This design was run with modified .lib files in place of the original ASAP7 PDK's. Gate delays, capacitances and power were changed (see the excerpt below), so these are not the results of the original ASAP7. The PDK's .lef, .gds and wire RC files are unchanged.

===== src/rtl/alu_share_ctrl.sv =====
// Round-robin controller that time-shares one combinational alu among NUM_REQ requesters.
// Operands are registered into the alu for one cycle and the result is returned through a response handshake.
module alu_share_ctrl #(
  parameter int DATA_WIDTH = 16,
  parameter int NUM_REQ    = 4,
  parameter int OC_WIDTH   = 3
) (
  input  logic                           clk,
  input  logic                           rst_n,
  input  logic [NUM_REQ-1:0]             req_valid,
  output logic [NUM_REQ-1:0]             req_ready,
  input  logic [OC_WIDTH*NUM_REQ-1:0]    req_oc,
  input  logic [DATA_WIDTH*NUM_REQ-1:0]  req_a,
  input  logic [DATA_WIDTH*NUM_REQ-1:0]  req_b,
  output logic [OC_WIDTH-1:0]            alu_oc,
  output logic [DATA_WIDTH-1:0]          alu_a,
  output logic [DATA_WIDTH-1:0]          alu_b,
  input  logic [DATA_WIDTH-1:0]          alu_f,
  output logic [NUM_REQ-1:0]             rsp_valid,
  input  logic [NUM_REQ-1:0]             rsp_ready,
  output logic [DATA_WIDTH-1:0]          rsp_data,
  output logic                           rsp_dbz,
  output logic                           busy
);

  localparam int PTR_W = (NUM_REQ > 1) ? $clog2(NUM_REQ) : 1;

  localparam logic [1:0] IDLE = 2'd0;
  localparam logic [1:0] EXEC = 2'd1;
  localparam logic [1:0] RESP = 2'd2;

  localparam logic [OC_WIDTH-1:0] OC_DIV   = OC_WIDTH'(3);
  localparam logic [PTR_W-1:0]    LAST_IDX = PTR_W'(NUM_REQ - 1);

  logic [1:0]            state;
  logic [PTR_W-1:0]      rr_ptr;
  logic [PTR_W-1:0]      grant;
  logic [PTR_W-1:0]      winner;
  logic                  found;
  logic                  div_by_zero;

  logic [OC_WIDTH-1:0]   oc_arr [NUM_REQ];
  logic [DATA_WIDTH-1:0] a_arr  [NUM_REQ];
  logic [DATA_WIDTH-1:0] b_arr  [NUM_REQ];

  for (genvar i = 0; i < NUM_REQ; i++) begin : g_unpack
    assign oc_arr[i] = req_oc[i*OC_WIDTH +: OC_WIDTH];
    assign a_arr[i]  = req_a[i*DATA_WIDTH +: DATA_WIDTH];
    assign b_arr[i]  = req_b[i*DATA_WIDTH +: DATA_WIDTH];
  end

  // Search starts at rr_ptr and wraps, so the last-served requester has lowest priority.
  always_comb begin
    // NOTE: every always_comb output gets a default first, otherwise a missed path infers a latch.
    found  = 1'b0;
    winner = '0;
    for (int k = 0; k < NUM_REQ; k++) begin
      if (!found && req_valid[(int'(rr_ptr) + k) % NUM_REQ]) begin
        found  = 1'b1;
        winner = PTR_W'((int'(rr_ptr) + k) % NUM_REQ);
      end
    end
  end

  always_comb begin
    req_ready = '0;
    if (state == IDLE && found) req_ready[winner] = 1'b1;
  end

  always_comb begin
    rsp_valid = '0;
    if (state == RESP) rsp_valid[grant] = 1'b1;
  end

  assign busy        = (state != IDLE);
  assign div_by_zero = (alu_oc == OC_DIV) && (alu_b == '0);

  always_ff @(posedge clk or negedge rst_n) begin
    if (!rst_n) begin
      state    <= IDLE;
      rr_ptr   <= '0;
      grant    <= '0;
      alu_oc   <= '0;
      alu_a    <= '0;
      alu_b    <= '0;
      rsp_data <= '0;
      rsp_dbz  <= 1'b0;
    end else begin
      // NOTE: sequential state uses non-blocking assignments so every register samples pre-edge values.
      case (state)
        IDLE: begin
          if (found) begin
            alu_oc <= oc_arr[winner];
            alu_a  <= a_arr[winner];
            alu_b  <= b_arr[winner];
            grant  <= winner;
            state  <= EXEC;
          end
        end
        EXEC: begin
          // The alu's own divide-by-zero output is not trusted; a saturated result is substituted.
          if (div_by_zero) begin
            rsp_data <= '1;
            rsp_dbz  <= 1'b1;
          end else begin
            rsp_data <= alu_f;
            rsp_dbz  <= 1'b0;
          end
          state <= RESP;
        end
        RESP: begin
          if (rsp_ready[grant]) begin
            rr_ptr <= (grant == LAST_IDX) ? '0 : grant + 1'b1;
            state  <= IDLE;
          end
        end
        default: state <= IDLE;
      endcase
    end
  end

endmodule


===== config.mk =====
export PLATFORM = asap7
export DESIGN_NAME = alu_share_ctrl
export DESIGN_NICKNAME = d
export VERILOG_FILES = /design/src/rtl/alu_share_ctrl.sv
export SDC_FILE = /design/constraint.sdc
export NUM_CORES = 1
export LEC_CHECK = 0
export BUFFER_PORTS_ARGS = -buffer_cell BUFx2_ASAP7_75t_R
export CORE_UTILIZATION = 35
export CORNER = TC
export DETAILED_ROUTE_END_ITERATION = 7
export PLACE_DENSITY = 0.62
export SYNTH_ARGS = -nofsm -noshare
export SYNTH_HDL_FRONTEND = slang
export SYNTH_SLANG_ARGS = --single-unit
export TC_NLDM_LIB_FILES = /design/modified/asap7sc7p5t_AO_RVT_TT_nldm_211120.lib /design/modified/asap7sc7p5t_INVBUF_RVT_TT_nldm_220122.lib /design/modified/asap7sc7p5t_OA_RVT_TT_nldm_211120.lib /design/modified/asap7sc7p5t_SIMPLE_RVT_TT_nldm_211120.lib /design/modified/asap7sc7p5t_SEQ_RVT_TT_nldm_220123.lib

===== constraint.sdc =====
# times in ps, capacitances in fF
create_clock -name clk -period 440 [get_ports clk]
set_clock_uncertainty 5 [all_clocks]
set_input_delay 22 -clock clk [delete_from_list [all_inputs] [get_ports clk]]
set_output_delay 22 -clock clk [all_outputs]
set_load 5 [all_outputs]

===== asap7_excerpts/config.mk =====
# Some lines of asap7/config.mk
# The design's config.mk overrides what is set with ?=.
export DONT_USE_CELLS          = *x1p*_ASAP7* *xp*_ASAP7*
export DONT_USE_CELLS          += SDF* ICG*
export PLACE_DENSITY ?= 0.60
export MIN_ROUTING_LAYER       ?= M2
export MIN_CLK_ROUTING_LAYER   ?= M4
export MAX_ROUTING_LAYER       ?= M7

===== asap7_excerpts/tech.lef =====
# Some lines of asap7/lef/asap7_tech_1x_201209.lef
LAYER M2
  TYPE ROUTING ;
  DIRECTION HORIZONTAL ;
  WIDTH 0.018 ;
  PITCH 0.045 0.036 ;
END M2
LAYER M3
  TYPE ROUTING ;
  DIRECTION VERTICAL ;
  PITCH 0.036 ;
  WIDTH 0.018 ;
END M3
LAYER M4
  TYPE ROUTING ;
  DIRECTION HORIZONTAL ;
  PITCH 0.048 ;
  WIDTH 0.024 ;
END M4
LAYER M5
  TYPE ROUTING ;
  DIRECTION VERTICAL ;
  PITCH 0.048 ;
  WIDTH 0.024 ;
END M5
LAYER M6
  TYPE ROUTING ;
  DIRECTION HORIZONTAL ;
  PITCH 0.064 ;
  WIDTH 0.032 ;
END M6
LAYER M7
  TYPE ROUTING ;
  DIRECTION VERTICAL ;
  PITCH 0.064 ;
  WIDTH 0.032 ;
  TYPE ROUTING ;
  DIRECTION VERTICAL ;
END M7
# Some lines of asap7/lef/asap7sc7p5t_28_R_1x_220121a.lef
SITE asap7sc7p5t
  CLASS CORE ;
  SIZE 0.054 BY 0.270 ;
END asap7sc7p5t

===== asap7_excerpts/setRC.tcl =====
# Some lines of asap7/setRC.tcl
# kohm/um and fF/um, for estimates until the routed wires are extracted.
set_layer_rc -layer M2 -resistance 4.62311E-02 -capacitance 1.84542E-01
set_layer_rc -layer M3 -resistance 3.63251E-02 -capacitance 1.53955E-01
set_layer_rc -layer M4 -resistance 2.03083E-02 -capacitance 1.89434E-01
set_layer_rc -layer M5 -resistance 1.93005E-02 -capacitance 1.71593E-01
set_layer_rc -layer M6 -resistance 1.18619E-02 -capacitance 1.76146E-01
set_layer_rc -layer M7 -resistance 1.25311E-02 -capacitance 1.47030E-01
set_wire_rc -signal -resistance 3.23151E-02 -capacitance 1.73323E-01
set_wire_rc -clock -resistance 5.13971E-02 -capacitance 1.44549E-01

===== asap7_excerpts/modified/cells.lib =====
/* modified .lib (not the original values) */
/* An excerpt, not the whole library; the values are the modified ones that the flow read. It holds,
   for a selection of cell families, the type with the most instances after synthesis of run 1. Some
   cells of the worst setup path after layout of run 1 are included. Some of that path's arcs have
   their delay table, with only the index points near the path's slews and loads. Further tables are
   examples, with their first few index points only. All files have the units and conditions of the
   first. Other cells, attributes and tables are omitted. */
/* /design/modified/asap7sc7p5t_AO_RVT_TT_nldm_211120.lib (modified) */
library (asap7sc7p5t_AO_RVT_TT_nldm_211120) {
  delay_model : table_lookup;
  capacitive_load_unit (1,ff);
  leakage_power_unit : "1pW";
  time_unit : "1ps";
  voltage_unit : "1V";
  nom_voltage : 0.7;
  lu_table_template (delay_template_7x7_x1) {
    variable_1 : input_net_transition;
    variable_2 : total_output_net_capacitance;
  }
  cell (AO21x1_ASAP7_75t_R) {
    area : 0.08748;
    leakage_power () {
      value : 88.5731;
    }
    pin (Y) {
      direction : output;
      function : "(A1 * A2) + (B)";
      timing () {
        related_pin : "A1";
        timing_sense : positive_unate;
        timing_type : combinational;
        cell_rise (delay_template_7x7_x1) {
          index_1 ("5, 10, 20");
          index_2 ("0.72, 1.44, 2.88");
          values ( \
            "13.7994, 16.5078, 21.4294", \
            "14.7163, 17.4234, 22.3405", \
            "16.4006, 19.1106, 24.0376" \
          );
        }
      }
    }
    pin (A1) {
      direction : input;
      capacitance : 0.405898;
    }
    pin (A2) {
      direction : input;
      capacitance : 0.416115;
    }
    pin (B) {
      direction : input;
      capacitance : 0.416638;
    }
  }
}
/* /design/modified/asap7sc7p5t_INVBUF_RVT_TT_nldm_220122.lib (modified) */
library (asap7sc7p5t_INVBUF_RVT_TT_nldm_211120) {
  lu_table_template (delay_template_7x7_x1) {
    variable_1 : input_net_transition;
    variable_2 : total_output_net_capacitance;
  }
  power_lut_template (power_template_7x7_x1) {
    variable_1 : input_transition_time;
    variable_2 : total_output_net_capacitance;
  }
  cell (BUFx2_ASAP7_75t_R) {
    area : 0.0729;
    leakage_power () {
      value : 73.67;
    }
    pin (Y) {
      direction : output;
      function : "A";
      timing () {
        related_pin : "A";
        timing_sense : positive_unate;
        timing_type : combinational;
        cell_rise (delay_template_7x7_x1) {
          index_1 ("10, 20, 40");
          index_2 ("1.44, 2.88, 5.76");
          values ( \
            "13.0674, 15.3341, 19.5828", \
            "15.3233, 17.6053, 21.7592", \
            "19.0641, 21.4176, 25.6148" \
          );
        }
      }
      internal_power () {
        related_pin : "A";
        rise_power (power_template_7x7_x1) {
          index_1 ("5, 10");
          index_2 ("1.44, 2.88, 5.76");
          values ( \
            "0.099062, 0.103799, 0.108077", \
            "0.0969844, 0.101328, 0.106173" \
          );
        }
      }
    }
    pin (A) {
      direction : input;
      capacitance : 0.411395;
    }
  }
  cell (INVx1_ASAP7_75t_R) {
    area : 0.04374;
    leakage_power () {
      value : 45.5313;
    }
    pin (Y) {
      direction : output;
      function : "!A";
      timing () {
        related_pin : "A";
        timing_sense : negative_unate;
        timing_type : combinational;
        cell_fall (delay_template_7x7_x1) {
          index_1 ("40, 80, 160");
          index_2 ("1.44, 2.88");
          values ( \
            "13.5452, 18.6832", \
            "18.0256, 25.2294", \
            "23.7416, 33.7178" \
          );
        }
      }
    }
    pin (A) {
      direction : input;
      capacitance : 0.477345;
    }
  }
}
/* /design/modified/asap7sc7p5t_OA_RVT_TT_nldm_211120.lib (modified) */
library (asap7sc7p5t_OA_RVT_TT_nldm_211120) {
  lu_table_template (delay_template_7x7_x1) {
    variable_1 : input_net_transition;
    variable_2 : total_output_net_capacitance;
  }
  power_lut_template (power_template_7x7_x1) {
    variable_1 : input_transition_time;
    variable_2 : total_output_net_capacitance;
  }
  cell (OA211x2_ASAP7_75t_R) {
    area : 0.11664;
    leakage_power () {
      value : 148.939;
    }
    pin (Y) {
      direction : output;
      function : "(A1 * B * C) + (A2 * B * C)";
      internal_power () {
        related_pin : "C";
        when : "(!A1 * A2 * B)";
        rise_power (power_template_7x7_x1) {
          index_1 ("5, 10");
          index_2 ("1.44, 2.88, 5.76");
          values ( \
            "0.12954, 0.133795, 0.139232", \
            "0.128183, 0.132534, 0.138344" \
          );
        }
      }
    }
    pin (A1) {
      direction : input;
      capacitance : 0.517378;
    }
    pin (A2) {
      direction : input;
      capacitance : 0.547922;
    }
    pin (B) {
      direction : input;
      capacitance : 0.417441;
    }
    pin (C) {
      direction : input;
      capacitance : 0.428721;
    }
  }
  cell (OA21x2_ASAP7_75t_R) {
    area : 0.10206;
    pin (Y) {
      direction : output;
      function : "(A1 * B) + (A2 * B)";
      timing () {
        related_pin : "A2";
        timing_sense : positive_unate;
        timing_type : combinational;
        cell_rise (delay_template_7x7_x1) {
          index_1 ("40, 80, 160");
          index_2 ("11.52, 23.04, 46.08, 92.16");
          values ( \
            "42.9608, 61.8223, 99.1339, 173.904", \
            "48.9288, 67.8737, 105.353, 180.109", \
            "56.9321, 75.8502, 113.535, 188.353" \
          );
        }
      }
    }
    pin (A1) {
      direction : input;
      capacitance : 0.587965;
    }
    pin (A2) {
      direction : input;
      capacitance : 0.619984;
    }
    pin (B) {
      direction : input;
      capacitance : 0.607013;
    }
  }
}
/* /design/modified/asap7sc7p5t_SIMPLE_RVT_TT_nldm_211120.lib (modified) */
library (asap7sc7p5t_SIMPLE_RVT_TT_nldm_211120) {
  lu_table_template (delay_template_7x7_x1) {
    variable_1 : input_net_transition;
    variable_2 : total_output_net_capacitance;
  }
  cell (AND2x2_ASAP7_75t_R) {
    area : 0.08748;
    pin (Y) {
      direction : output;
      function : "(A * B)";
      timing () {
        related_pin : "A";
        timing_sense : positive_unate;
        timing_type : combinational;
        cell_rise (delay_template_7x7_x1) {
          index_1 ("80, 160, 320");
          index_2 ("1.44, 2.88");
          values ( \
            "27.3127, 30.5199", \
            "33.4482, 36.7981", \
            "40.7645, 44.4537" \
          );
        }
      }
    }
    pin (A) {
      direction : input;
      capacitance : 0.536492;
    }
    pin (B) {
      direction : input;
      capacitance : 0.584217;
    }
  }
  cell (AND3x1_ASAP7_75t_R) {
    area : 0.08748;
    leakage_power () {
      value : 109.828;
    }
    pin (Y) {
      direction : output;
      function : "(A * B * C)";
    }
    pin (A) {
      direction : input;
      capacitance : 0.654628;
    }
    pin (B) {
      direction : input;
      capacitance : 0.613847;
    }
    pin (C) {
      direction : input;
      capacitance : 0.613042;
    }
  }
  cell (NAND2x1_ASAP7_75t_R) {
    area : 0.08748;
    leakage_power () {
      value : 62.0401;
    }
    pin (Y) {
      direction : output;
      function : "(!A) + (!B)";
      timing () {
        related_pin : "A";
        timing_sense : negative_unate;
        timing_type : combinational;
        cell_rise (delay_template_7x7_x1) {
          index_1 ("20, 40");
          index_2 ("5.76, 11.52, 23.04");
          values ( \
            "40.0239, 65.361, 115.722", \
            "48.531, 73.5892, 124.259" \
          );
        }
      }
    }
    pin (A) {
      direction : input;
      capacitance : 0.802048;
    }
    pin (B) {
      direction : input;
      capacitance : 0.802168;
    }
  }
  cell (NOR2x1_ASAP7_75t_R) {
    area : 0.08748;
    leakage_power () {
      value : 43.4933;
    }
    pin (Y) {
      direction : output;
      function : "(!A * !B)";
      timing () {
        related_pin : "A";
        timing_sense : negative_unate;
        timing_type : combinational;
        cell_rise (delay_template_7x7_x1) {
          index_1 ("5, 10");
          index_2 ("0.72, 1.44");
          values ( \
            "9.97086, 12.985", \
            "11.5862, 14.6242" \
          );
        }
      }
    }
    pin (A) {
      direction : input;
      capacitance : 0.86117;
    }
    pin (B) {
      direction : input;
      capacitance : 0.874775;
    }
  }
  cell (OR3x1_ASAP7_75t_R) {
    area : 0.08748;
    leakage_power () {
      value : 104.714;
    }
    pin (Y) {
      direction : output;
      function : "(A) + (B) + (C)";
      timing () {
        related_pin : "A";
        timing_sense : positive_unate;
        timing_type : combinational;
        cell_rise (delay_template_7x7_x1) {
          index_1 ("5, 10, 20");
          index_2 ("0.72, 1.44, 2.88");
          values ( \
            "11.8412, 14.5648, 19.7408", \
            "13.3326, 16.0511, 21.2352", \
            "15.8913, 18.6164, 23.8063" \
          );
        }
      }
    }
    pin (A) {
      direction : input;
      capacitance : 0.63883;
    }
    pin (B) {
      direction : input;
      capacitance : 0.597307;
    }
    pin (C) {
      direction : input;
      capacitance : 0.597616;
    }
  }
  cell (TIEHIx1_ASAP7_75t_R) {
    area : 0.04374;
    leakage_power () {
      value : 0.832991;
    }
    pin (H) {
      direction : output;
      function : "1";
    }
  }
  cell (XOR2x2_ASAP7_75t_R) {
    area : 0.16038;
    leakage_power () {
      value : 129.219;
    }
    pin (Y) {
      direction : output;
      function : "(A * !B) + (!A * B)";
      timing () {
        related_pin : "A";
        timing_sense : positive_unate;
        timing_type : combinational;
        when : "!B";
        cell_rise (delay_template_7x7_x1) {
          index_1 ("5, 10");
          index_2 ("1.44, 2.88");
          values ( \
            "16.1261, 18.861", \
            "16.9706, 19.7037" \
          );
        }
      }
    }
    pin (A) {
      direction : input;
      capacitance : 0.865587;
    }
    pin (B) {
      direction : input;
      capacitance : 0.913709;
    }
  }
}
/* /design/modified/asap7sc7p5t_SEQ_RVT_TT_nldm_220123.lib (modified) */
library (asap7sc7p5t_SEQ_RVT_TT_nldm_220123) {
  lu_table_template (delay_template_7x7) {
    variable_1 : input_net_transition;
    variable_2 : total_output_net_capacitance;
  }
  power_lut_template (passive_power_template_7x1) {
    variable_1 : input_transition_time;
  }
  cell (DFFASRHQNx1_ASAP7_75t_R) {
    area : 0.37908;
    leakage_power () {
      value : 230.844;
    }
    pin (QN) {
      direction : output;
      function : "IQN";
      timing () {
        related_pin : "CLK";
        timing_sense : non_unate;
        timing_type : rising_edge;
        cell_rise (delay_template_7x7) {
          index_1 ("5, 10, 20");
          index_2 ("2.88, 5.76, 11.52");
          values ( \
            "44.8511, 54.585, 71.337", \
            "46.044, 55.7785, 72.5307", \
            "48.3648, 58.0959, 74.8622" \
          );
        }
      }
    }
    pin (CLK) {
      direction : input;
      capacitance : 0.351803;
      internal_power () {
        when : "(!D * !RESETN * !SETN * !QN)";
        rise_power (passive_power_template_7x1) {
          index_1 ("5, 10, 20");
          values ( \
            "0.173559, 0.17167, 0.168498" \
          );
        }
      }
    }
    pin (D) {
      direction : input;
      capacitance : 0.426876;
    }
    pin (RESETN) {
      direction : input;
      capacitance : 0.56224;
    }
    pin (SETN) {
      direction : input;
      capacitance : 0.820382;
    }
    ff (IQN,IQNN) {
      clear : "!SETN";
      clocked_on : "CLK";
      next_state : "!D";
      preset : "!RESETN";
    }
  }
}

Results with the modified .lib:
### Cells and area after synthesis of run 1, for the excerpt's cell types

Instances and area:

| cell | count | area of all instances (µm²) |
|---|---|---|
| OA211x2 | 76 | 8.865 |
| INVx1 | 66 | 2.887 |
| DFFASRHQNx1 | 58 | 21.987 |
| BUFx2 | 48 | 3.499 |
| AO21x1 | 40 | 3.499 |
| NAND2x1 | 24 | 2.100 |
| OA21x2 | 23 | 2.347 |
| AND3x1 | 23 | 2.012 |
| OR3x1 | 18 | 1.575 |
| AND2x2 | 4 | 0.350 |
| NOR2x1 | 2 | 0.175 |
| XOR2x2 | 1 | 0.160 |
| TIEHIx1 | 1 | 0.044 |
| other types (17) | 77 | 11.708 |
| total | 461 | 61.207 |

### Slew, load and delay along the final worst setup path of run 1

Extracted parasitics: loads include the wires, and delays are computed at the effective capacitance, not at the whole load.

| launch | value |
|---|---|
| kind | flip-flop to output port |
| clock arrival at the launching flip-flop | 39.0 ps |

Arcs:

| cell | arc | edge in and out | wire delay to the input (ps) | input slew (ps) | fanout | load capacitance (fF) | arc delay (ps) |
|---|---|---|---|---|---|---|---|
| DFFASRHQNx1 | CLK -> QN | rise -> rise | 0.0 | 13.2 | 8 | 6.47 | 58.1 |
| INVx1 | A -> Y | rise -> fall | 1.1 | 49.3 | 3 | 2.45 | 18.4 |
| NAND2x1 | A -> Y | fall -> rise | 0.1 | 21.4 | 19 | 12.20 | 67.7 |
| OA21x2 | A2 -> Y | rise -> rise | 3.1 | 132.5 | 54 | 35.24 | 83.9 |
| AND2x2 | A -> Y | rise -> rise | 3.4 | 145.8 | 1 | 1.00 | 31.3 |
| BUFx2 | A -> Y | rise -> rise | 0.1 | 10.9 | 1 | 5.26 | 18.7 |

| at the end point | value |
|---|---|
| arrival | 325.6 ps |
| required time | 413.0 ps |
| setup slack | 87.4 ps |

Results with the modified .lib:
==> metrics.md, run 1 <==
| Metric | Value |
|---|---|
| Status | completed |
| Post-synthesis adder-cell area fraction | 0 |
| DRC errors left | 0 |
| Worst EP required | 413 ps |
| Seq/Total Area, Yosys | 0.359 |
| Critical path arrival | about 330 ps |
| Clock-pin slew on the worst setup and hold paths | 13 ps |
| Gr ovfl total | 0 |
| Final GP Congestion | about 0.60 |
| Core Util, Final | 0.480 |
| Endpoints failing setup | 0 |
| Compound-Gate Fraction of Synth Area | 0.393 |
| CP peak stage delay | between 80 and 90 ps |
| Routed Antenna Nets | 0 |
| Ys async rst share | 1.00 |
| DIE AREA | 232 um2 |
| Worst Path Buf+Inv | 2 |
| H-tree Lvls | 3 |
| Clk Latency, worst-skew pair | 39 ps |
| Worst setup SP type | flip-flop |
| Fin. Hold Viols | 0 |
| Total number of vias | 5816 |
| Detailed Route WL | between 1500 and 2000 um |
| GRT Total Usage | 0.0982 |
| Setup TNS | 0 ps |
| Synth Cell Area | slightly above 60 um2 |
| Flip-flop and latch area | 22.0 um2 |
| Tcrit/Tclk final | 0.801 |
| Highest net fanout along the worst path | 54 |
| Buffers on Ports | 226 |
| CP endpoint kind | output port |
| Multi-input gate area | around 32 um2 |
| Critical path depth | 5 |
| Worst Max-Slew Pin Slew | 162 ps |
| Main combinational cell family by area after synthesis | compound AO/OA/AOI/OAI gates |
| Root Buffer | BUFx4 |
| Antenna Cells | 0 |
| CP max stage cell | OA21x2 |
| Area delta synth->final | 34.0% |
| CTS Buf Count | 9 |
| Post-synthesis xor/xnor area fraction | 0.00262 |
| Most used DFF post-synth | DFFASRHQNx1 |
| Synthesis Warnings | 1 |
| Fmax | 2840 MHz |
| Final Power | 1.01 mW |
| Fill count | ~960 |
| Share of cells above drive strength 1 | 0.558 |
| CP delay by family, top | simple AND/OR/NAND/NOR gates |
| Nets@finish | about 890 |
| Vias in the first global route | approximately 5500 |
| Die Wd | 15.2 um |
| Tmin final | about 350 ps |
| Simple-Gate Fraction of Synth Area | 0.128 |
| PD cells | ~12000 mW/mm2 |
| Vias per cell | 7.07 |
| Cell count of the worst reg-to-reg path | 5 |
| Crit path cell chain | INVx1 -> NAND2x1 -> OA21x2 -> AND2x2 -> BUFx2 |
| Number of DRC markers in iteration 0 | 214 |
| Num rows | between 40 and 50 |
| Hold Crit Class | primary input to asynchronous set/reset pin |
| P_leak | roughly 44 nW |
| Drt first pass iters | 4 |
| Final Max Slew Viols | 0 |
| Average cell area after synthesis | 0.133 um2 |
| Worst setup path category | flip-flop to output port |
| CTS tree | done |
| Netlist cell types | 30 |
| DP Wirelength | 1440 um |
| Seq cells post-synth | 58 |
| RSZ-0062 raised after global routing | false |
| Routed WL per cell | 2.32 um |
| Max IR drop VDD | between 3 and 4 mV |
| CTS max path bufs | 2 |
| I/O pins | 227 |
| Post-CTS resize count | 0 |
| Slew HR | 0.493 |
| Syn Inst Count | 461 |
| # clock sinks | slightly below 60 |
| Global-route wire length before repair | 2870 um |
| Max-cap viol count | 0 |
| Starting Density | 0.358 |
| Die height | 15.2 um |
| Core area | about 170 um2 |
| Pin count of the biggest net entering global routing | 59 |
Yosys cell counts, types with 2 or more instances:
library cell,n,area share
OA22x2,16,0.038
OR2x2,3,0.0043
OA21x2,23,0.038
BUFx2,48,0.057
OR4x1,3,0.0050
OA221x2,17,0.065
AO32x1,18,0.034
AND4x1,4,0.0067
BUFx6f,3,0.0071
NOR2x1,2,0.0029
BUFx3,2,0.0029
OR3x1,18,0.026
AND3x1,23,0.033
AO21x1,40,0.057
NAND2x1,24,0.034
INVx1,66,0.047
OA211x2,76,0.14
DFFASRHQNx1,58,0.36
AND2x2,4,0.0057
AO221x1,2,0.0048
AND5x1,2,0.0038
through the flow:
stage	instances	cell area (um2)	hold WS (ps)	setup WS (ps)
finish	823	82.0	7.18	87.4
global route	823	82.0	5.17	68.8
CTS	823	82.0	6.17	82.4
detailed placement	791	79.2	39.1	95.3
global placement	791	79.2	38.9	97.2
floorplan	518	63.7	2.40	226
cells in the final DEF, fill, tap and decap left out, drive strengths merged, types with 2 or more instances in the layout:
cell and instances:
AND4 4, INV 71, AND3 23, OR2 3, OA21 23, DFFASRHQN 58, OA22 16, AO221 2
TIEHI 58, NAND2 25, OR3 18, OA221 17, OR4 3, AND2 4, BUF 258, AND5 2
AO21 40, OA211 76, NOR2 2, AO32 18
kinds of logic (layout without fill, tap and decap cells):
kind of cell              count (synthesis)  in the layout
xor gates and xnor gates                  1              1
DFF                                      58             58
other                                     1             58
AOI/OAI and AO/OA                       196            196
and+or+nand+nor                          85             85
buffers and inverters                   120            329
worst reg2reg max path, delay by kind of cell (launching register included):
family / cells / stage delay (ps)
buffers and inverters: 1 / 20
and+or+nand+nor: 1 / 68
AOI/OAI and AO/OA: 3 / 160
DFF: 1 / 58
power by group:
group	internal, mW	leakage, nW	total, mW	switching [mW]
clock	0.0343	1.17	0.0835	0.0492
sequential	0.182	8.39	0.232	0.0493
combinational	0.244	34.8	0.696	0.452
total	0.460	44.4	1.01	0.551
repair_timing:
action	CTS	global route
hold endpoints to repair	16	0
endpoints found under the setup margin	0	0
hold buffers	16	0
setup buffers	0	0
metal layers:
metal  up-vias  part of all wire  global-route usage  routed length [um]
M7           -                 0                   0                   0
M6           0                 0                   0                   0
M5           0             0.066              0.0433                 127
M4         137              0.14              0.0374                 262
M3         505              0.45               0.181                 854
M2        3018              0.35               0.223                 668
M1        2156                 -                   -                   -
worst paths after layout:
| check | startpoint | end | slack [ps] |
|---|---|---|---|
| setup / recovery | rr_ptr[1] | req_ready[2] | 87 |
| hold / removal | rst_n | alu_a[12] | 7 |
| setup reg to reg | rr_ptr[1] | alu_b[10] | 117 |
| hold reg to reg | rsp_data[13] | rsp_data[13] | 45 |
| max in group asynchronous | rst_n | alu_a[5] | 388 |
| min in group clk | alu_f[8] | rsp_data[8] | 8 |
cell type report:
type                            instances  area share
Multi-Input combinational cell        282       0.391
Sequential cell                        58       0.268
Timing Repair Buffer                  246       0.219
Inverter                               67      0.0363
Tap cell                               96      0.0341
Tie cell                               58      0.0309
Clock buffer                           12      0.0164
Clock inverter                          4     0.00373
state kept, by name, indices dropped and copies added (netlist names):
| signal | count |
|---|---|
| rr_ptr | 2 |
| grant | 2 |
| alu_b | 16 |
| state | 2 |
| rsp_dbz | 1 |
| alu_oc | 3 |
| rsp_data | 16 |
| alu_a | 16 |
(Power assumes the default switching activity.)
==> run 2, diff against run 1 <==
--- a/config.mk
+++ b/config.mk
@@ -5,11 +5,12 @@
 export SDC_FILE = /design/constraint.sdc
 export NUM_CORES = 1
 export LEC_CHECK = 0
+export ABC_AREA = 1
 export BUFFER_PORTS_ARGS = -buffer_cell BUFx2_ASAP7_75t_R
 export CORE_UTILIZATION = 35
 export CORNER = TC
 export DETAILED_ROUTE_END_ITERATION = 7
-export PLACE_DENSITY = 0.62
+export PLACE_DENSITY = 0.63
 export SYNTH_ARGS = -nofsm -noshare
 export SYNTH_HDL_FRONTEND = slang
 export SYNTH_SLANG_ARGS = --single-unit
==> constraint.sdc (replaced) <==
# times in ps, capacitances in fF
create_clock -name clk -period 280 [get_ports clk]
set_clock_uncertainty 5 [all_clocks]
set_input_delay 14 -clock clk [delete_from_list [all_inputs] [get_ports clk]]
set_output_delay 14 -clock clk [all_outputs]
set_load 5 [all_outputs]
Results with the modified .lib:
==> metrics.md, run 2 <==
| Metric | Value |
|---|---|
| Status | finished, violations left |
| Failing checks | hold timing, setup timing |
| Final worst slack | -3.51 ps (-90.9 ps) |
| RSZ-0062 raised after global routing | true |
| Synth Cell Area | 73.4 um2 (+20%) |
| H-tree Lvls | 3 (unchanged) |
| Flip-flop and latch area | 22.0 um2 (unchanged) |
| CP endpoint kind | output port |
| Worst Max-Slew Pin Slew | 167 ps (+4.82 ps) |
| Setup TNS | -8.04 ps (-8.04 ps) |
| CP delay by family, top | simple AND/OR/NAND/NOR gates |
| Average cell area after synthesis | 0.114 um2 (-14%) |
| CP peak stage delay | 47 ps (-37 ps) |
| Clock-pin slew on the worst setup and hold paths | 13 ps (about the same) |
| Count of non-filler cells in the finished layout | 1205 (+46%) |
| Share of cells above drive strength 1 | 0.441 (-0.117) |
| Clk Latency, worst-skew pair | 40 ps (about the same) |
| Routed WL per cell | 1.77 um (-24%) |
| CTS tree | done |
| Crit path cell chain | INVx2 -> NAND2x2 -> NAND2x2 -> NOR2x2 -> NAND2x1 -> AND3x2 -> BUFx10 -> AND3x4 -> BUFx3 |
| Crit path top cell by count | NAND2x2 |
| # clock sinks | 58 (unchanged) |
| M4 WL post-DR | 280 um (+6.9%) |
| Critical path arrival | 265 ps (-61 ps) |
| Top-count cell post-synth | INVx1 |
| CTS max path bufs | 2 (unchanged) |
| Num rows | 53 (+10%) |
| CP max stage cell | DFFASRHQNx1 |
| CTS Buf Count | 9 (unchanged) |
| Root Buffer | BUFx4 |
| Die Wd | 16.5 um (+8.3%) |
| Gr ovfl total | 0 (unchanged) |
| Antenna Cells | 0 (unchanged) |
| DP Wirelength | 1530 um (+5.8%) |
| Yosys top cell area share | 0.300 (-0.0597) |
| Slew HR | 0.478 (-0.0151) |
| Worst EP required | 261 ps (-152 ps) |
| Syn Inst Count | 645 (+40%) |
| Multi-input gate area | 41.1 um2 (+28%) |
| Total number of vias | 7074 (+22%) |
| I/O pins | 227 (unchanged) |
| Die height | 16.5 um (+8.3%) |
| Worst setup path category | flip-flop to output port |
| Most frequent cells in the layout | BUFx2, INVx1, AOI21x1 |
| Top routing layer used | M5 |
| Seq/Total Area, Yosys | 0.300 (-0.0597) |
| Starting Density | 0.356 (-0.00263) |
| Fill count | 1124 (+17%) |
| # placed instances | 1012 (+28%) |
| Core area | 206 um2 (+21%) |
| Detailed Route WL | 2130 um (+11%) |
| Commonest non-fill, non-tap cell in the layout | BUFx2 |
| Hold Crit Class | primary input to asynchronous set/reset pin |
| Synth cell count leaders | INVx1, AOI21x1, NOR2x1, DFFASRHQNx1, OAI21x1 |
| Worst Path Buf+Inv | 3 (+1) |
| Endpoints failing setup | 4 (+4) |
| Global-route wire length before repair | 3290 um (+15%) |
| Max-cap viol count | 0 (unchanged) |
| Pin count of the biggest net entering global routing | 59 (unchanged) |
| Biggest regs | alu_a (16), alu_b (16), rsp_data (16) |
| Final GP Congestion | 0.545 (-8.4%) |
| Final Max Slew Viols | 0 (unchanged) |
| Tmin final | 284 ps |
| Fmax | 3530 MHz |
| Fin. Hold Viols | 10 (+10) |
| Worst setup SP type | flip-flop |
| Ys async rst share | 1.00 (unchanged) |
| Nets@finish | 1260 (+42%) |
| Tcrit/Tclk final | 1.01 |
| Hold WS | -4.72 ps (-11.9 ps) |
| Area delta synth->final | 53.7% |
| DIE AREA | 272 um2 (+17%) |
| Highest net fanout along the worst path | 15 (-72%) |
| Synth area leader | DFFASRHQNx1 |
| DRC errors left | 0 (unchanged) |
| Routed Antenna Nets | 0 (unchanged) |
| Vias in the first global route | 6922 (+26%) |
| M3 routed wirelength | 970 um (+14%) |
| Seq cells post-synth | 58 (unchanged) |
| Buffers on Ports | 226 (unchanged) |
| Drt first pass iters | 4 (unchanged) |
| Most used DFF post-synth | DFFASRHQNx1 |
| Top area cells in the synthesized netlist | DFFASRHQNx1, AOI21x1, INVx1 |
| Wire length on M2 | 774 um (+16%) |
| Netlist cell types | 25 (-17%) |
| GRT Total Usage | 0.0958 (-0.00241) |
| Vias per cell | 5.87 (-17%) |
| Synthesis Warnings | 1 (unchanged) |
| Number of DRC markers in iteration 0 | 99 (-54%) |
==> run 2: cell types whose count changed in the layout (fill, tap and decap cells not counted), moves of 17 or more <==
cell and delta:
AND3x1 +19, AO21x1 -35, AO32x1 -18, AOI21x1 +134, AOI22x1 +17, BUFx2 +123, BUFx3 +29, INVx1 +101
NAND2x2 +20, NOR2x1 +56, OA211x2 -76, OA21x2 -23, OA221x2 -17, OAI21x1 +57
==> run 2: worst paths after layout <==
kind                               from  cells past startpoint            to  slack, ps
max in group asynchronous         rst_n                      1     alu_b[14]        232
min                               rst_n                      1   rsp_data[3]         -5
min in group clk              req_a[24]                      4      alu_a[8]          1
max                           rr_ptr[0]                      9  req_ready[0]         -4
min reg2reg                rsp_data[10]                      1  rsp_data[10]         33
max reg2reg                   rr_ptr[0]                     17      alu_a[6]       -0.8
==> run 2: logic make-up after synthesis <==
| kind of cell | after synthesis | synth area share |
|---|---|---|
| buffers and inverters | 217 | 0.159 |
| AO/OA/AOI/OAI | 215 | 0.347 |
| AND/OR/NAND/NOR | 152 | 0.189 |
| flip-flops | 58 | 0.300 |
| XOR/XNOR | 2 | 0.00457 |
| other | 1 | 0.000596 |
==> run 2: what timing repair did <==
item,in CTS,in global routing
cloned,2,3
setup endpoints to repair,4,39
endpoints found under the hold margin,51,3
pin swaps,10,22
hold buffers,145,5
resized for setup,19,60
setup buffers,15,13
==> run 2: final cells by class <==
class	instances	area share
clock buffers	13	0.0146
repair buffers	427	0.307
tie cells	58	0.0225
inverters	171	0.0672
multi-input cells	369	0.364
clock inverters	3	0.00207
flip-flops and latches	58	0.195
well taps	106	0.0274
==> run 2: per-layer routing <==
metal,vias to the layer above,global-route usage
M3,442,0.182
M4,110,0.0425
M1,2849,-
M5,0,0.0313
M7,-,0
M2,3673,0.216
M6,0,0
==> run 2: metrics by stage <==
stage / setup WS, ps / util / hold WS, ps / area, um2
floorplan: 30.6 / - / -5.60 / 75.9
global placement: 14.3 / 0.456 / 23.5 / 94.0
detailed placement: 10.8 / 0.456 / 23.7 / 94.0
CTS: 0.00994 / 0.526 / 0.176 / 109
global route: -14.5 / 0.547 / -1.21 / 113
finish: -3.51 / 0.547 / -4.72 / 113
==> run 2: worst register-to-register path, stage by stage, from the launching register on <==
cell	delay, ps
DFFASRHQNx1	47
INVx2	14
NAND2x2	14
NAND2x2	16
NOR2x2	20
NAND2x2	18
BUFx6f	13
NOR2x2	9
INVx2	7
BUFx3	11
AOI21x1	9
BUFx3	16
BUFx6f	16
AOI21x1	11
BUFx2	12
AOI21x1	9
OAI21x1	6
BUFx2	14
Power of run 2 is not shown: default switching activity piles up to over one toggle a cycle in this logic, so the estimate is an artifact.
==> run 3, diff against run 2 <==
--- a/config.mk
+++ b/config.mk
@@ -7,10 +7,10 @@
 export LEC_CHECK = 0
 export ABC_AREA = 1
 export BUFFER_PORTS_ARGS = -buffer_cell BUFx2_ASAP7_75t_R
+export CORE_MARGIN = 1.5
 export CORE_UTILIZATION = 35
 export CORNER = TC
 export DETAILED_ROUTE_END_ITERATION = 7
-export PLACE_DENSITY = 0.63
 export SYNTH_ARGS = -nofsm -noshare
 export SYNTH_HDL_FRONTEND = slang
 export SYNTH_SLANG_ARGS = --single-unit
Results with the modified .lib:
==> metrics.md, run 3 (same netlist as run 2, synthesis figures left out) <==
| Metric | Value |
|---|---|
| Biggest regs | alu_a (16), alu_b (16), rsp_data (16) |
| Highest net fanout along the worst path | 5 (-10) |
| Post-Place Worst Slack | 5.92 ps (-4.84 ps) |
| # clock sinks | 58 (unchanged) |
| Setup TNS | 0 ps (+8.04 ps) |
| Final Max Slew Viols | 0 (unchanged) |
| Most frequent cells in the layout | BUFx2, INVx1, AOI21x1 |
| Worst EP required | 261 ps (about the same) |
| DIE AREA | 306 um2 (+13%) |
| Slew HR | 0.481 (+0.00349) |
| CTS max path bufs | 2 (unchanged) |
| Nets@finish | 1262 (+0.16%) |
| M4 WL post-DR | 307 um (+9.6%) |
| RSZ-0062 raised after global routing | true |
| DP Wirelength | 1690 um (+11%) |
| Commonest non-fill, non-tap cell in the layout | BUFx2 |
| Num rows | 53 (unchanged) |
| I/O pins | 227 (unchanged) |
| Endpoints failing setup | 0 (-4) |
| Vias per cell | 5.95 (+1.4%) |
| Clock-pin slew on the worst setup and hold paths | 14 ps (about the same) |
| Fmax | 3670 MHz (+4.0%) |
| Fill count | 1176 (+4.6%) |
| Failing checks | hold timing |
| H-tree Lvls | 3 (unchanged) |
| Status | finished, violations left |
| Share of cells above drive strength 1 | 0.437 (-0.00443) |
| GRT Total Usage | 0.0887 (-0.00712) |
| DRC errors left | 0 (unchanged) |
| Root Buffer | BUFx4 |
| Critical path arrival | 254 ps (-11 ps) |
| Vias in the first global route | 6969 (+0.68%) |
| CTS tree | done |
| Final worst slack | 7.50 ps (+11.0 ps) |
| Hold Crit Class | primary input to asynchronous set/reset pin |
| Tcrit/Tclk final | 0.973 (-0.0393) |
| Total number of vias | 7184 (+1.6%) |
| Die height | 17.5 um (+6.1%) |
| Drt first pass iters | 3 (-1) |
| M3 routed wirelength | 994 um (+2.5%) |
| Antenna Cells | 0 (unchanged) |
| Gr ovfl total | 0 (unchanged) |
| Fin. Hold Viols | 1 (-9) |
| Area delta synth->final | 52.2% |
| Starting Density | 0.356 (unchanged) |
| Die Wd | 17.5 um (+6.1%) |
| Final GP Congestion | 0.545 (-0.15%) |
| Global-route wire length before repair | 3470 um (+5.4%) |
| Buffers on Ports | 226 (unchanged) |
| Hold WS | -0.305 ps (+4.42 ps) |
| Clk Latency, worst-skew pair | 39 ps (about the same) |
| Detailed Route WL | 2290 um (+7.5%) |
| CTS Buf Count | 9 (unchanged) |
| Core area | 206 um2 (unchanged) |
| R2R setup slack | 8 ps (+9 ps) |
| Tmin final | 272 ps (-11.0 ps) |
| Worst setup path category | flip-flop to output port |
| Wire length on M2 | 829 um (+7.1%) |
| Worst setup SP type | flip-flop |
| Routed Antenna Nets | 0 (unchanged) |
| Routed WL per cell | 1.90 um (+7.3%) |
| Max-cap viol count | 0 (unchanged) |
| Number of DRC markers in iteration 0 | 79 (-20%) |
| CP endpoint kind | output port |
| Pin count of the biggest net entering global routing | 59 (unchanged) |
| Worst Max-Slew Pin Slew | 166 ps (-1.12 ps) |
[run 3: changes by cell type in the layout (fill, tap and decap cells not counted), moves of 2 or more]
| cell | delta |
|---|---|
| AND2x2 | +2 |
| AND2x4 | -2 |
| BUFx10 | -2 |
| BUFx12f | -2 |
| BUFx3 | +6 |
| BUFx4f | +3 |
| BUFx6f | -2 |
| BUFx8 | -2 |
| NAND2x1 | +7 |
| NAND2x2 | -7 |
[run 3: layout make-up]
cell class,count,area [um2],area share
clock inverter,5,0.437,0.00391
timing repair buffer,429,34.2,0.306
tie,58,2.54,0.0227
tap,106,3.09,0.0277
inverter,171,7.58,0.0678
sequential,58,22.0,0.197
clock buffer,11,1.30,0.0116
multi-input combinational,369,40.6,0.363
[run 3: worst max-delay path: stages, from the launching register on]
cell and delay, ps:
DFFASRHQNx1 47, BUFx6f 18, NAND2x2 13, NAND2x2 13
BUFx3 15, AOI211x1 15, OAI21x1 18, NAND2x2 23
BUFx6f 14, AND3x4 21, BUFx6f 12
[run 3: routing by layer]
layer / GRT usage / vias to the layer above / part of all wire
M5: 0.0380 / 0 / 0.068
M6: 0 / 0 / 0
M4: 0.0432 / 118 / 0.13
M2: 0.196 / 3736 / 0.36
M3: 0.161 / 478 / 0.43
M1: - / 2852 / -
M7: 0 / - / 0
[run 3: path summary, 6_finish.rpt]
path / startpoint / end / cells past startpoint
worst min register to register: rsp_data[7] / rsp_data[7] / 1
worst min-delay path: rst_n / rr_ptr[1] / 1
max in group asynchronous: rst_n / alu_oc[0] / 1
worst max-delay path: rr_ptr[0] / req_ready[0] / 10
worst max register to register: rr_ptr[0] / alu_a[14] / 13
min in group clk: req_b[20] / alu_b[4] / 5
[run 3: per-stage QoR]
| stage | util | hold slack, ps | area, um2 | cells |
|---|---|---|---|---|
| after global routing | 0.542 | 0.324 | 112 | 1207 |
| after detailed placement | 0.457 | 23.6 | 94.3 | 1015 |
| after CTS | 0.526 | 0.360 | 109 | 1192 |
| final | 0.542 | -0.305 | 112 | 1207 |
| after global placement | 0.457 | 23.7 | 94.3 | 1015 |
| after floorplan | - | -5.60 | 75.9 | 702 |
[run 3: what timing repair did]
item / 4_1_cts / 5_1_grt
setup buffers: 15 / 11
pin swaps: 8 / 24
hold buffers: 144 / 1
setup endpoints to repair: 4 / 38
gates resized for setup: 13 / 41
cloned: 2 / 3
endpoints found under the hold margin: 51 / 1
Power of run 3 is left out for the same reason.
